File: src/rtl/store_bus_writer_if.sv
// Bridge write bus between the M-stage store writer (master) and the bridge (slave).
interface store_bus_writer_if;
  logic        bus_we;
  logic [31:0] bus_addr;
  logic [3:0]  bus_byteen;
  logic [31:0] bus_wdata;
  logic        bus_ack;
  logic        bus_err;

  modport master (
    output bus_we, bus_addr, bus_byteen, bus_wdata, bus_err,
    input  bus_ack
  );

  modport slave (
    input  bus_we, bus_addr, bus_byteen, bus_wdata, bus_err,
    output bus_ack
  );
endinterface

File: src/rtl/store_bus_writer.sv
// M-stage store unit: AdES checking, byte-lane placement and a held bridge write with ack timeout.
// Optional macro STORE_BADVADDR_EN adds the bad_vaddr capture register for CP0 BadVAddr.
module store_bus_writer #(
  parameter int ACK_TIMEOUT = 16,
  parameter int TO_W        = 5
) (
  input  logic        clk,
  input  logic        reset,
  input  logic        req_valid,
  input  logic [1:0]  st_op,
  input  logic [31:0] A,
  input  logic [31:0] Din,
  input  logic        alu_ov,
  input  logic        flush,
  output logic        req_ready,
  output logic        exc_ades,
  store_bus_writer_if.master bus
`ifdef STORE_BADVADDR_EN
  ,
  output logic [31:0] bad_vaddr
`endif
);

  localparam logic [1:0]      OP_SW   = 2'b00;
  localparam logic [1:0]      OP_SH   = 2'b01;
  localparam logic [1:0]      OP_RSV  = 2'b11;
  localparam logic [TO_W-1:0] LP_LAST = TO_W'(ACK_TIMEOUT - 1);

  typedef enum logic {ST_IDLE, ST_WAIT} state_t;

  state_t          r_state, w_next;
  logic [TO_W-1:0] r_cnt;
  logic            r_we, r_err;
  logic [31:0]     r_addr, r_wdata;
  logic [3:0]      r_byteen;
  logic            w_req, w_bad, w_accept, w_last;

  function automatic logic f_ades(input logic [1:0] op, input logic [31:0] a, input logic ov);
    logic in_map, in_tmr, ro;
    in_map = (a <= 32'h0000_2fff) ||
             (a >= 32'h0000_7f00 && a <= 32'h0000_7f0b) ||
             (a >= 32'h0000_7f10 && a <= 32'h0000_7f1b) ||
             (a >= 32'h0000_7f20 && a <= 32'h0000_7f23);
    in_tmr = (a >= 32'h0000_7f00 && a <= 32'h0000_7f1b);
    ro     = (a >= 32'h0000_7f08 && a <= 32'h0000_7f0b) ||
             (a >= 32'h0000_7f18 && a <= 32'h0000_7f1b);
    return ov || !in_map || ro || (op == OP_SW && a[1:0] != 2'b00) ||
           (op == OP_SH && a[0]) || (op != OP_SW && in_tmr);
  endfunction

  function automatic logic [3:0] f_byteen(input logic [1:0] op, input logic [1:0] lo);
    case (op)
      OP_SW:   return 4'b1111;
      OP_SH:   return lo[1] ? 4'b1100 : 4'b0011;
      default: return 4'b0001 << lo;
    endcase
  endfunction

  function automatic logic [31:0] f_wdata(input logic [1:0] op, input logic [31:0] d);
    case (op)
      OP_SW:   return d;
      OP_SH:   return {d[15:0], d[15:0]};
      default: return {4{d[7:0]}};
    endcase
  endfunction

  assign w_req    = req_valid && (st_op != OP_RSV) && !flush;
  assign w_bad    = f_ades(st_op, A, alu_ov);
  assign w_accept = w_req && req_ready && !w_bad;
  assign w_last   = (r_cnt == LP_LAST);

  always_ff @(posedge clk or posedge reset) begin
    if (reset) r_state <= ST_IDLE;
    else       r_state <= w_next;
  end

  always_comb begin
    w_next = r_state;
    case (r_state)
      ST_IDLE: if (w_accept) w_next = ST_WAIT;
      ST_WAIT: if (bus.bus_ack || w_last) w_next = ST_IDLE;
      default: w_next = ST_IDLE;
    endcase
  end

  always_comb begin
    req_ready = (r_state == ST_IDLE);
    exc_ades  = w_req && req_ready && w_bad;
  end

  // Ack takes priority over the timeout when both land on the same edge.
  always_ff @(posedge clk or posedge reset) begin
    if (reset) begin
      r_cnt    <= '0;
      r_we     <= 1'b0;
      r_err    <= 1'b0;
      r_addr   <= '0;
      r_byteen <= '0;
      r_wdata  <= '0;
    end else begin
      r_err <= 1'b0;
      if (w_accept) begin
        r_we     <= 1'b1;
        r_cnt    <= '0;
        r_addr   <= {A[31:2], 2'b00};
        r_byteen <= f_byteen(st_op, A[1:0]);
        r_wdata  <= f_wdata(st_op, Din);
      end else if (r_state == ST_WAIT) begin
        if (bus.bus_ack) begin
          r_we     <= 1'b0;
          r_byteen <= '0;
        end else if (w_last) begin
          r_we  <= 1'b0;
          r_err <= 1'b1;
        end else begin
          r_cnt <= r_cnt + TO_W'(1);
        end
      end
    end
  end

  assign bus.bus_we     = r_we;
  assign bus.bus_addr   = r_addr;
  assign bus.bus_byteen = r_byteen;
  assign bus.bus_wdata  = r_wdata;
  assign bus.bus_err    = r_err;

`ifdef STORE_BADVADDR_EN
  logic [31:0] r_bad_vaddr;

  always_ff @(posedge clk or posedge reset) begin
    if (reset)         r_bad_vaddr <= '0;
    else if (exc_ades) r_bad_vaddr <= A;
  end

  assign bad_vaddr = r_bad_vaddr;
`endif

endmodule

File: src/flat_wrapper.sv
// flat-port wrapper written by rule: the top's interface ports become plain ports
module store_bus_writer_flat 
#(
  parameter int ACK_TIMEOUT = 16,
  parameter int TO_W        = 5
)
  (clk, reset, req_valid, st_op, A, Din, alu_ov, flush, req_ready, exc_ades, bus_bus_we, bus_bus_addr, bus_bus_byteen, bus_bus_wdata, bus_bus_err, bus_bus_ack);
  store_bus_writer_if bus_i ();
  input  logic clk;
  input  logic reset;
  input  logic req_valid;
  input  logic [1:0] st_op;
  input  logic [31:0] A;
  input  logic [31:0] Din;
  input  logic alu_ov;
  input  logic flush;
  output logic req_ready;
  output logic exc_ades;
  output wire logic [$bits(bus_i.bus_we)-1:0] bus_bus_we;
  output wire logic [$bits(bus_i.bus_addr)-1:0] bus_bus_addr;
  output wire logic [$bits(bus_i.bus_byteen)-1:0] bus_bus_byteen;
  output wire logic [$bits(bus_i.bus_wdata)-1:0] bus_bus_wdata;
  output wire logic [$bits(bus_i.bus_err)-1:0] bus_bus_err;
  input wire logic [$bits(bus_i.bus_ack)-1:0] bus_bus_ack;
  assign bus_bus_we = bus_i.bus_we;
  assign bus_bus_addr = bus_i.bus_addr;
  assign bus_bus_byteen = bus_i.bus_byteen;
  assign bus_bus_wdata = bus_i.bus_wdata;
  assign bus_bus_err = bus_i.bus_err;
  assign bus_i.bus_ack = bus_bus_ack;
  store_bus_writer #(.ACK_TIMEOUT(ACK_TIMEOUT), .TO_W(TO_W)) u_core (.clk(clk), .reset(reset), .req_valid(req_valid), .st_op(st_op), .A(A), .Din(Din), .alu_ov(alu_ov), .flush(flush), .req_ready(req_ready), .exc_ades(exc_ades), .bus(bus_i));
endmodule
File: config.mk
export PLATFORM = asap7
export DESIGN_NAME = store_bus_writer_flat
export DESIGN_NICKNAME = d
export VERILOG_FILES = /design/src/rtl/store_bus_writer_if.sv /design/src/rtl/store_bus_writer.sv /design/src/flat_wrapper.sv
export SDC_FILE = /design/constraint.sdc
export NUM_CORES = 1
export LEC_CHECK = 0
export BUFFER_PORTS_ARGS = -buffer_cell BUFx2_ASAP7_75t_R
export CORE_MARGIN = 2.5
export CORE_UTILIZATION = 44
export CORNER = TC
export DETAILED_ROUTE_END_ITERATION = 8
export GPL_TIMING_DRIVEN = 0
export PLACE_DENSITY = 0.72
export RECOVER_POWER = 25
export SLEW_MARGIN = 30
export SYNTH_ARGS = -nofsm -noshare
export SYNTH_HDL_FRONTEND = slang
export SYNTH_SLANG_ARGS = --single-unit
File: constraint.sdc
# times in ps, capacitances in fF
create_clock -name clk -period 330 [get_ports clk]
set_input_delay 33 -clock clk [delete_from_list [all_inputs] [get_ports clk]]
set_output_delay 33 -clock clk [all_outputs]
set_load 1 [all_outputs]
==> results.py, run 1 <==
metrics = {
    "timing": {
        "setup_viol": 0,
        "drv_slew": 0,
        "finalCriticalPeriod_ps": 315,
        "finalCritPeriodShare_pct": 95.5,
        "slew_headroom_pct": 34.7,
        "finalClockSkew_ps": 3.41,
        "fmax_mhz": 3170,
        "worstMarginPinSlew_ps": 209,
        "finalHoldViolCount": 0,
        "holdWs_ps": 8.93,
        "rsz0062_at_grt": "no",
        "setup_ws_ps": 14.9,
    },
    "cells_and_area": {
        "drive_above_1_share_pct": 47.2,
        "fill_cells": 736,
        "areaGrowthSynthToFinish_pct": 35.2,
        "diodes": 0,
        "nets": 745,
    },
    "min_path": {
        "whs_path_depth": 4,
        "min_from": "bus_bus_ack",
        "holdPathEnd": "u_core.bus.bus_err$_DFF_PP0_",
        "holdCritPathClass": "in2reg",
    },
    "floorplan": {
        "die_area_um2": 268,
        "ioPinCount": 144,
        "rows": 41,
        "initial_utilization_pct": 45.5,
        "core-area_um2": 125,
        "chipHeight_um": 16.4,
        "die_x_um": 16.4,
    },
    "logic_synthesis": {
        "ys_ff_latch": 74,
        "synth_warnings": 1,
        "netlist_area_um2": 56.8,
        "ys_async_sr_fraction_pct": 100,
        "yosys.area.top_type": "DFFASRHQNx1",
        "synth_top_area_share_pct": 49.4,
        "ys_seq_area_share_pct": 49.4,
        "syn_area_per_cell_um2": 0.135,
        "yosys-top-cells-count": "82 x INVx1, 74 x DFFASRHQNx1, 62 x OA21x2",
        "synth.most_common_cell": "INVx1",
        "ys_types": 29,
        "synthFlopType": "DFFASRHQNx1",
        "netlist_top_cells_area": "DFFASRHQNx1 49%, OA21x2 11%, NAND2x1 8.5%, INVx1 6.3%, AND2x2 5.9%",
        "syn_inst": 420,
    },
    "cts": {
        "htreeDepth": 3,
        "numCtsBuffers": 9,
        "ctsResizeCount": 0,
        "path_clk_slew_ps": 23,
        "cts.sinks": 74,
        "cts.path.max_buffers": 2,
        "clock_latency_ps": 62,
        "cts_root_buf": "BUFx4",
        "cts_tree": "built",
    },
    "drt": {
        "dr.pass1.iters": 4,
        "drt-initial-drc-count": 112,
        "ant_nets": 0,
        "vias": 4499,
        "wl_um": 1550,
        "viasPerCell": 5.92,
        "drc": 0,
        "post_drt_wl_per_cell_um": 2.03,
    },
    "power_and_ir_drop": {
        "p_int_mw": 0.362,
        "p_total_mw": 0.496,
        "cellLeakagePower_nw": 67.1,
        "p_seq_share_pct": 42.5,
        "swShare_pct": 27.1,
        "cellPowerDensity_mw_per_mm2": 6460,
        "ir_drop_v": 0.00427,
        "p_switching_mw": 0.134,
        "clkPwrFrac_pct": 42.4,
        "p_comb_share_pct": 15.1,
    },
    "critical_path": {
        "worstRegToRegCells": 9,
        "required_ps": 376,
        "crit_fanout": 10,
        "critPathLaunchType": "register",
        "critPathCaptureType": "register",
        "rrSetupSlack_ps": 15,
        "reg2reg_to": "u_core.bus.bus_wdata[5]$_DFFE_PP0P_",
        "worstReg2RegStart": "u_core.r_state$_DFF_PP0_",
        "crit_arrival_ps": 361,
        "startpoint": "u_core.r_state$_DFF_PP0_",
        "critical_path_class": "reg2reg",
    },
    "grt": {
        "grt_pass1_wl_um": 2330,
        "grt_pass1_vias": 4312,
        "grt_overflow_total": 0,
        "grt_max_degree": 28,
        "grt.total_usage_pct": 6.93,
    },
    "placement": {
        "portBuffers": 141,
        "dp_hpwl_um": 1260,
        "gp_congestion": 0.562,
        "post-place-ws_ps": -20.8,
    },
    "status": {
        "status": "finished clean",
    },
    "job": {
        "drv_cap": 0,
    },
}
## kinds of logic (layout without fill, tap and decap cells)
kind of cell    after synthesis  in the layout  share of synthesized area, %
other cells                   2             76                         0.154
flops                        74             74                          49.4
xor+xnor                      1              1                         0.282
compound gates              102            102                          18.8
simple gates                139            139                          22.0
buf+inv                     102            286                          9.34
## through the flow
step	area (um2)	util, %	setup TNS [ps]	std cells
2_1_floorplan	60.1	-	0	494
3_3_place_gp	72.7	58.2	-342	717
3_5_place_dp	73.4	58.7	-502	719
4_1_cts	77.3	61.8	0	759
5_1_grt	76.8	61.5	0	760
6_report	76.8	61.5	0	760
## worst max-delay path by stage
stage,end,slack [ps]
3_3_place_gp,u_core.bus.bus_wdata[2]$_DFFE_PP0P_,-18
2_1_floorplan,u_core.bus.bus_wdata[0]$_DFFE_PP0P_,16
5_1_grt,u_core.bus.bus_wdata[4]$_DFFE_PP0P_,8
3_5_place_dp,u_core.bus.bus_wdata[0]$_DFFE_PP0P_,-21
6_report,u_core.bus.bus_wdata[5]$_DFFE_PP0P_,15
4_1_cts,u_core.bus.bus_wdata[3]$_DFFE_PP0P_,12
## power by group through the flow
stage                     clock [mW]  sequential [mW]  combinational, mW
final                          0.210            0.211             0.0752
after global routing           0.222            0.211             0.0795
after CTS                      0.213            0.211             0.0772
after detailed placement           0            0.217             0.0722
after global placement             0            0.218             0.0689
after floorplan                    0            0.218             0.0439
## final cells by class
type	count	area (um2)	area share, %
Sequential cell	74	28.1	36.5
Multi-Input combinational cell	242	23.4	30.4
Timing Repair Buffer	168	12.3	16.0
Inverter	82	3.59	4.67
Tie cell	76	3.32	4.33
Tap cell	82	2.39	3.11
Clock buffer	15	2.01	2.62
Buffer	20	1.72	2.24
Clock inverter	1	0.102	0.133
## cell usage in the layout (no fill, tap or decap), types with 7 or more instances in the layout
| cell type | synthesis | final |
|---|---|---|
| DFFASRHQNx1 | 74 | 74 |
| BUFx3 | 8 | 9 |
| OA21x2 | 62 | 62 |
| NOR2x1 | 9 | 9 |
| INVx1 | 82 | 82 |
| OR3x1 | 15 | 15 |
| TIEHIx1 | 1 | 74 |
| BUFx2 | 10 | 178 |
| OR2x2 | 7 | 7 |
| NAND2x1 | 55 | 55 |
| AND2x2 | 38 | 38 |
| AO21x1 | 27 | 27 |
| BUFx4 | 0 | 9 |
## worst max-delay path, stage by stage, from the launching register on
cell	delay, ps
DFFASRHQNx1	62
INVx1	19
OR3x1	37
AO21x1	28
OR3x1	29
AO211x2	31
BUFx6f	26
BUFx6f	24
NAND2x1	14
OA21x2	23
## state kept, by name, summed over array words and instances (netlist names)
name	count
u_core.bus.bus_addr	30
u_core.bus.bus_we	1
u_core.bus.bus_err	1
u_core.bus.bus_wdata	32
u_core.bus.bus_byteen	4
u_core.r_cnt	5
u_core.r_state	1
## metal layers
| layer | wire length, um | track usage [%] | vias up |
|---|---|---|---|
| M2 | 519 | 13.2 | 2341 |
| M5 | 141 | 3.94 | 0 |
| M3 | 657 | 12.6 | 317 |
| M6 | 0 | 0 | 0 |
| M4 | 226 | 4.82 | 95 |
| M1 | - | - | 1746 |
| M7 | 0 | 0 | - |
## what timing repair did
action                     4_1_cts  5_1_grt
setup buffers                    0        1
hold buffers                    24        0
hold endpoints to repair        47        0
setup endpoints to repair        0        3
No activity file was read; power rests on OpenSTA's default activity.
==> inputs of run 2 (changes only) <==
RECOVER_POWER = not set   (was 25)
==> results.py, run 2 (synthesis gave the netlist of run 1 again) <==
metrics = {
    "drt": {
        "drt-initial-drc-count": 112,
        "drc": 0,
        "ant_nets": 0,
        "vias": 4518,
        "routed.top_layer": "M5",
        "wl_m2_um": 520,
        "wl_m4_um": 224,
        "dr.pass1.iters": 4,
        "viasPerCell": 5.94,
        "wl_um": 1540,
        "post_drt_wl_per_cell_um": 2.03,
        "m3_length_um": 657,
    },
    "cells_and_area": {
        "final_common_cell": "BUFx2",
        "areaGrowthSynthToFinish_pct": 36.1,
        "nets": 745,
        "drive_above_1_share_pct": 47.3,
        "largest_register_ffs": 32,
        "diodes": 0,
        "final_cell_mix": "176 x BUFx2, 81 x INVx1, 74 x DFFASRHQNx1, 74 x TIEHIx1, 62 x OA21x2",
        "fill_cells": 731,
    },
    "timing": {
        "slew_headroom_pct": 74.5,
        "rsz0062_at_grt": "no",
        "finalCritPeriodShare_pct": 95.5,
        "finalCriticalPeriod_ps": 315,
        "finalHoldViolCount": 0,
        "drv_slew": 0,
        "setup_viol": 0,
        "finalClockSkew_ps": 3.41,
        "fmax_mhz": 3170,
        "holdWs_ps": 8.81,
        "worstMarginPinSlew_ps": 81.6,
    },
    "grt": {
        "grt_pass1_vias": 4312,
        "grt_max_degree": 28,
        "grt_pass1_wl_um": 2330,
        "grt.total_usage_pct": 6.93,
        "grt_overflow_total": 0,
    },
    "status": {
        "status": "finished clean",
    },
    "placement": {
        "dp_hpwl_um": 1260,
        "gp_congestion": 0.562,
        "portBuffers": 141,
    },
    "critical_path": {
        "rrSetupSlack_ps": 15,
        "crit_arrival_ps": 361,
        "critical_path_buf_inv_count": 3,
        "critical_path.cell_chain": "INVx1, OR3x1, AO21x1, OR3x1, AO211x2, BUFx6f, BUFx6f, NAND2x1, OA21x2",
        "critical_path_class": "reg2reg",
        "worst_path_max_delay_cell": "DFFASRHQNx1",
        "critPathCaptureType": "register",
        "cpPeakStageDelay_ps": 62,
        "required_ps": 376,
        "cp_top_family": "compound AO/OA/AOI/OAI gates",
        "critPathLaunchType": "register",
        "crit_fanout": 10,
    },
    "floorplan": {
        "die_x_um": 16.4,
        "initial_utilization_pct": 45.5,
        "rows": 41,
        "die_area_um2": 268,
        "core-area_um2": 125,
        "chipHeight_um": 16.4,
        "ioPinCount": 144,
    },
    "cts": {
        "cts_tree": "built",
        "htreeDepth": 3,
        "cts.sinks": 74,
        "clock_latency_ps": 62,
        "numCtsBuffers": 9,
        "cts_root_buf": "BUFx4",
        "cts.path.max_buffers": 2,
        "path_clk_slew_ps": 23,
    },
    "power_and_ir_drop": {
        "ir_drop_v": 0.00428,
        "cellLeakagePower_nw": 68.0,
        "p_total_mw": 0.499,
        "cellPowerDensity_mw_per_mm2": 6450,
    },
    "job": {
        "drv_cap": 0,
    },
    "min_path": {
        "holdCritPathClass": "in2reg",
    },
}
==> run 2: cell count changes in the layout (fill, tap and decap cells not counted) <==
cell | previous run | this run
BUFx2 | 178 | 176
INVx1 | 82 | 81
BUFx16f | 0 | 2
INVx3 | 0 | 1
==> run 2: layout make-up <==
| type | instances | area, um2 | share of cell area, % |
|---|---|---|---|
| clock buffers | 15 | 2.01 | 2.60 |
| well taps | 82 | 2.39 | 3.09 |
| plain buffers | 20 | 1.72 | 2.22 |
| clock inverters | 1 | 0.102 | 0.132 |
| flip-flops and latches | 74 | 28.1 | 36.3 |
| inverters | 82 | 3.62 | 4.67 |
| multi-input cells | 242 | 23.4 | 30.2 |
| tie cells | 76 | 3.32 | 4.30 |
| repair buffers | 168 | 12.8 | 16.5 |
==> run 2: final timing paths <==
check | to | start | depth (start not counted)
setup / recovery | u_core.bus.bus_wdata[5]$_DFFE_PP0P_ | u_core.r_state$_DFF_PP0_ | 9
hold / removal | u_core.bus.bus_err$_DFF_PP0_ | bus_bus_ack | 4
setup reg to reg | u_core.bus.bus_wdata[5]$_DFFE_PP0P_ | u_core.r_state$_DFF_PP0_ | 9
min in group asynchronous | u_core.bus.bus_addr[16]$_DFFE_PP0P_ | reset | 4
hold reg to reg | u_core.bus.bus_we$_DFFE_PP0P_ | u_core.bus.bus_we$_DFFE_PP0P_ | 1
max in group asynchronous | u_core.bus.bus_wdata[27]$_DFFE_PP0P_ | reset | 6
==> run 2: metrics by stage <==
stage	utilization, %	area (um2)	setup TNS, ps	setup WS [ps]	std cells
after global placement	58.2	72.7	-342	-18.0	717
after detailed placement	58.7	73.4	-502	-20.8	719
final	61.9	77.3	0	14.7	760
after floorplan	-	60.1	0	15.6	494
after CTS	61.8	77.3	0	12.2	759
after global routing	61.9	77.3	0	7.82	760
==> run 2: what timing repair did <==
item	in CTS	in global routing
hold buffers	24	0
setup buffers	0	1
endpoints found under the setup margin	0	3
endpoints found under the hold margin	47	0
resized for setup	0	0
==> run 2: worst register-to-register path: stages (launching register included) <==
cell	delay [ps]
DFFASRHQNx1	62
INVx1	19
OR3x1	37
AO21x1	29
OR3x1	29
AO211x2	31
BUFx6f	26
BUFx6f	25
NAND2x1	19
OA21x2	23
==> run 2: per-layer routing <==
| layer | GRT usage [%] | vias to the layer above |
|---|---|---|
| M1 | - | 1746 |
| M2 | 13.2 | 2365 |
| M3 | 12.6 | 310 |
| M4 | 4.82 | 97 |
| M5 | 3.94 | 0 |
| M6 | 0 | 0 |
| M7 | 0 | - |
==> run 2: where the power goes <==
part	total, mW	switching (mW)	internal [mW]
clock	0.211	0.0939	0.117
sequential	0.211	0.00376	0.207
combinational	0.0773	0.0378	0.0395
total	0.499	0.135	0.363
==> inputs of run 3 (changes only) <==
BUFFER_PORTS_ARGS = -buffer_cell BUFx4_ASAP7_75t_R   (was -buffer_cell BUFx2_ASAP7_75t_R)
CORE_ASPECT_RATIO = 0.6   (was not set)
PLACE_DENSITY = 0.75   (was 0.72)
clock period = 290 ps   (was 330 ps; I/O delays follow)
==> results.py, run 3 (synthesis gave the netlist of run 1 again) <==
metrics = {
    "cells_and_area": {
        "largest_register_ffs": 32,
        "instances_no_fill": 745,
        "fill_cells": 698,
        "final_util_pct": 67.2,
        "final_cell_mix": "149 x BUFx4, 80 x INVx1, 74 x DFFASRHQNx1, 74 x TIEHIx1, 62 x OA21x2",
        "stdcell_area_um2": 82.0,
        "diodes": 0,
        "drive_above_1_share_pct": 48.6,
        "areaGrowthSynthToFinish_pct": 44.3,
        "nets": 750,
        "final_common_cell": "BUFx4",
    },
    "power_and_ir_drop": {
        "clkPwrFrac_pct": 39.1,
        "cellPowerDensity_mw_per_mm2": 6840,
        "swShare_pct": 29.4,
        "p_int_mw": 0.396,
        "cellLeakagePower_nw": 81.1,
        "p_comb_share_pct": 18.3,
        "p_seq_share_pct": 42.6,
        "ir_drop_v": 0.00245,
        "p_switching_mw": 0.165,
    },
    "placement": {
        "placed_area_um2": 77.1,
        "portBuffers": 141,
        "dp_hpwl_um": 1310,
        "gp_congestion": 0.563,
        "place_inst": 699,
    },
    "timing": {
        "finalHoldViolCount": 0,
        "finalCriticalPeriod_ps": 299,
        "setup_viol": 45,
        "slew_headroom_pct": 74.5,
        "fmax_mhz": 3340,
        "rsz0062_at_grt": "yes",
        "finalCritPeriodShare_pct": 103,
        "drv_slew": 0,
        "finalClockSkew_ps": 4.45,
        "worstMarginPinSlew_ps": 81.5,
        "setup_ws_ps": -9.47,
    },
    "critical_path": {
        "critical_path_class": "reg2reg",
        "required_ps": 338,
        "cpPeakStageDelay_ps": 65,
        "reg2reg_to": "u_core.bus.bus_wdata[2]$_DFFE_PP0P_",
        "worst_path_max_delay_cell": "DFFASRHQNx1",
        "crit_arrival_ps": 347,
        "critPathCaptureType": "register",
        "cp_top_family": "compound AO/OA/AOI/OAI gates",
        "critPathLaunchType": "register",
        "crit_fanout": 6,
        "rrSetupSlack_ps": -9,
        "worstReg2RegStart": "u_core.r_state$_DFF_PP0_",
        "worstRegToRegCells": 9,
        "critical_path_buf_inv_count": 3,
        "critical_path.cell_chain": "INVx2, OR3x1, AO21x1, OR3x1, AO211x2, BUFx6f, BUFx12f, NAND2x2, OA21x2",
        "crit_top_cell": "OR3x1",
    },
    "cts": {
        "cts_root_buf": "BUFx4",
        "clock_latency_ps": 65,
        "numCtsBuffers": 9,
        "htreeDepth": 3,
        "path_clk_slew_ps": 24,
        "cts_tree": "built",
        "cts.path.max_buffers": 2,
        "cts.sinks": 74,
    },
    "grt": {
        "grt_pass1_wl_um": 2470,
        "grt.total_usage_pct": 7.22,
        "grt_max_degree": 28,
        "grt_pass1_vias": 4507,
        "grt_overflow_total": 0,
    },
    "floorplan": {
        "chipHeight_um": 13.8,
        "core-area_um2": 122,
        "die_area_um2": 271,
        "ioPinCount": 144,
        "die_x_um": 19.7,
        "rows": 31,
        "initial_utilization_pct": 46.6,
    },
    "min_path": {
        "min_from": "bus_bus_ack",
        "holdCritPathClass": "in2reg",
        "whs_path_depth": 4,
        "holdPathEnd": "u_core.bus.bus_err$_DFF_PP0_",
    },
    "drt": {
        "ant_nets": 0,
        "dr.pass1.iters": 4,
        "drc": 0,
        "viasPerCell": 6.24,
        "post_drt_wl_per_cell_um": 2.19,
        "drt-initial-drc-count": 113,
        "wl_um": 1630,
        "vias": 4647,
    },
    "job": {
        "drv_cap": 0,
    },
    "status": {
        "status": "finished, violations left",
        "violations": "setup timing",
    },
}
-- run 3: cell type report --
type	count	area (um2)	area share (%)
multi-input combinational	242	23.6	28.8
clock inverter	4	0.569	0.694
timing repair buffer	173	17.5	21.4
clock buffer	12	1.50	1.83
inverter	82	3.63	4.43
tie	76	3.32	4.06
sequential	74	28.1	34.2
buffer	20	1.95	2.38
tap	62	1.81	2.21
-- run 3: what timing repair did --
| item | CTS | global route |
|---|---|---|
| hold endpoints to repair | 47 | 0 |
| hold buffers | 24 | 0 |
| setup buffers | 4 | 0 |
| setup endpoints to repair | 73 | 72 |
| gates cloned | 1 | 1 |
| resized for setup | 6 | 9 |
-- run 3: worst max path at each step --
stage | startpoint | endpoint | slack (ps) | cells after the start
after floorplan | A[30] | u_core.bus.bus_wdata[0]$_DFFE_PP0P_ | -8 | 9
after CTS | u_core.r_state$_DFF_PP0_ | u_core.bus.bus_wdata[3]$_DFFE_PP0P_ | -8 | 9
after detailed placement | A[7] | u_core.bus.bus_wdata[16]$_DFFE_PP0P_ | -49 | 9
final | u_core.r_state$_DFF_PP0_ | u_core.bus.bus_wdata[2]$_DFFE_PP0P_ | -9 | 9
after global routing | u_core.r_state$_DFF_PP0_ | u_core.bus.bus_wdata[2]$_DFFE_PP0P_ | -21 | 9
after global placement | A[30] | u_core.bus.bus_wdata[2]$_DFFE_PP0P_ | -46 | 10
-- run 3: power groups by stage --
| stage | Combinational [mW] | Clock, mW | Sequential (mW) |
|---|---|---|---|
| 2_1_floorplan | 0.0499 | 0 | 0.248 |
| 3_3_place_gp | 0.0900 | 0 | 0.249 |
| 3_5_place_dp | 0.0941 | 0 | 0.247 |
| 4_1_cts | 0.102 | 0.221 | 0.239 |
| 5_1_grt | 0.107 | 0.232 | 0.239 |
| 6_report | 0.102 | 0.219 | 0.239 |
-- run 3: worst min-delay path, delay by kind of cell --
| family | cells | cell delay (ps) |
|---|---|---|
| buffers and inverters | 3 | 45 |
| and+or+nand+nor | 1 | 15 |
-- run 3: metal layers --
metal,vias to the layer above,wire [um],GRT usage (%)
M7,-,0,0
M6,0,0,0
M5,2,95,2.79
M4,72,319,6.34
M3,363,627,11.6
M2,2454,586,15.3
M1,1756,-,-
-- run 3: metrics by stage --
stage          worst slack, ps  hold WS [ps]  TNS, ps  power, mW
4_1_cts                  -7.60          6.68     -160      0.562
2_1_floorplan            -8.32          36.0    -81.5      0.298
3_3_place_gp             -46.1          56.7    -3483      0.339
6_report                 -9.47          8.89     -218      0.560
3_5_place_dp             -48.6          56.1    -2907      0.341
5_1_grt                  -20.9          5.05     -912      0.578
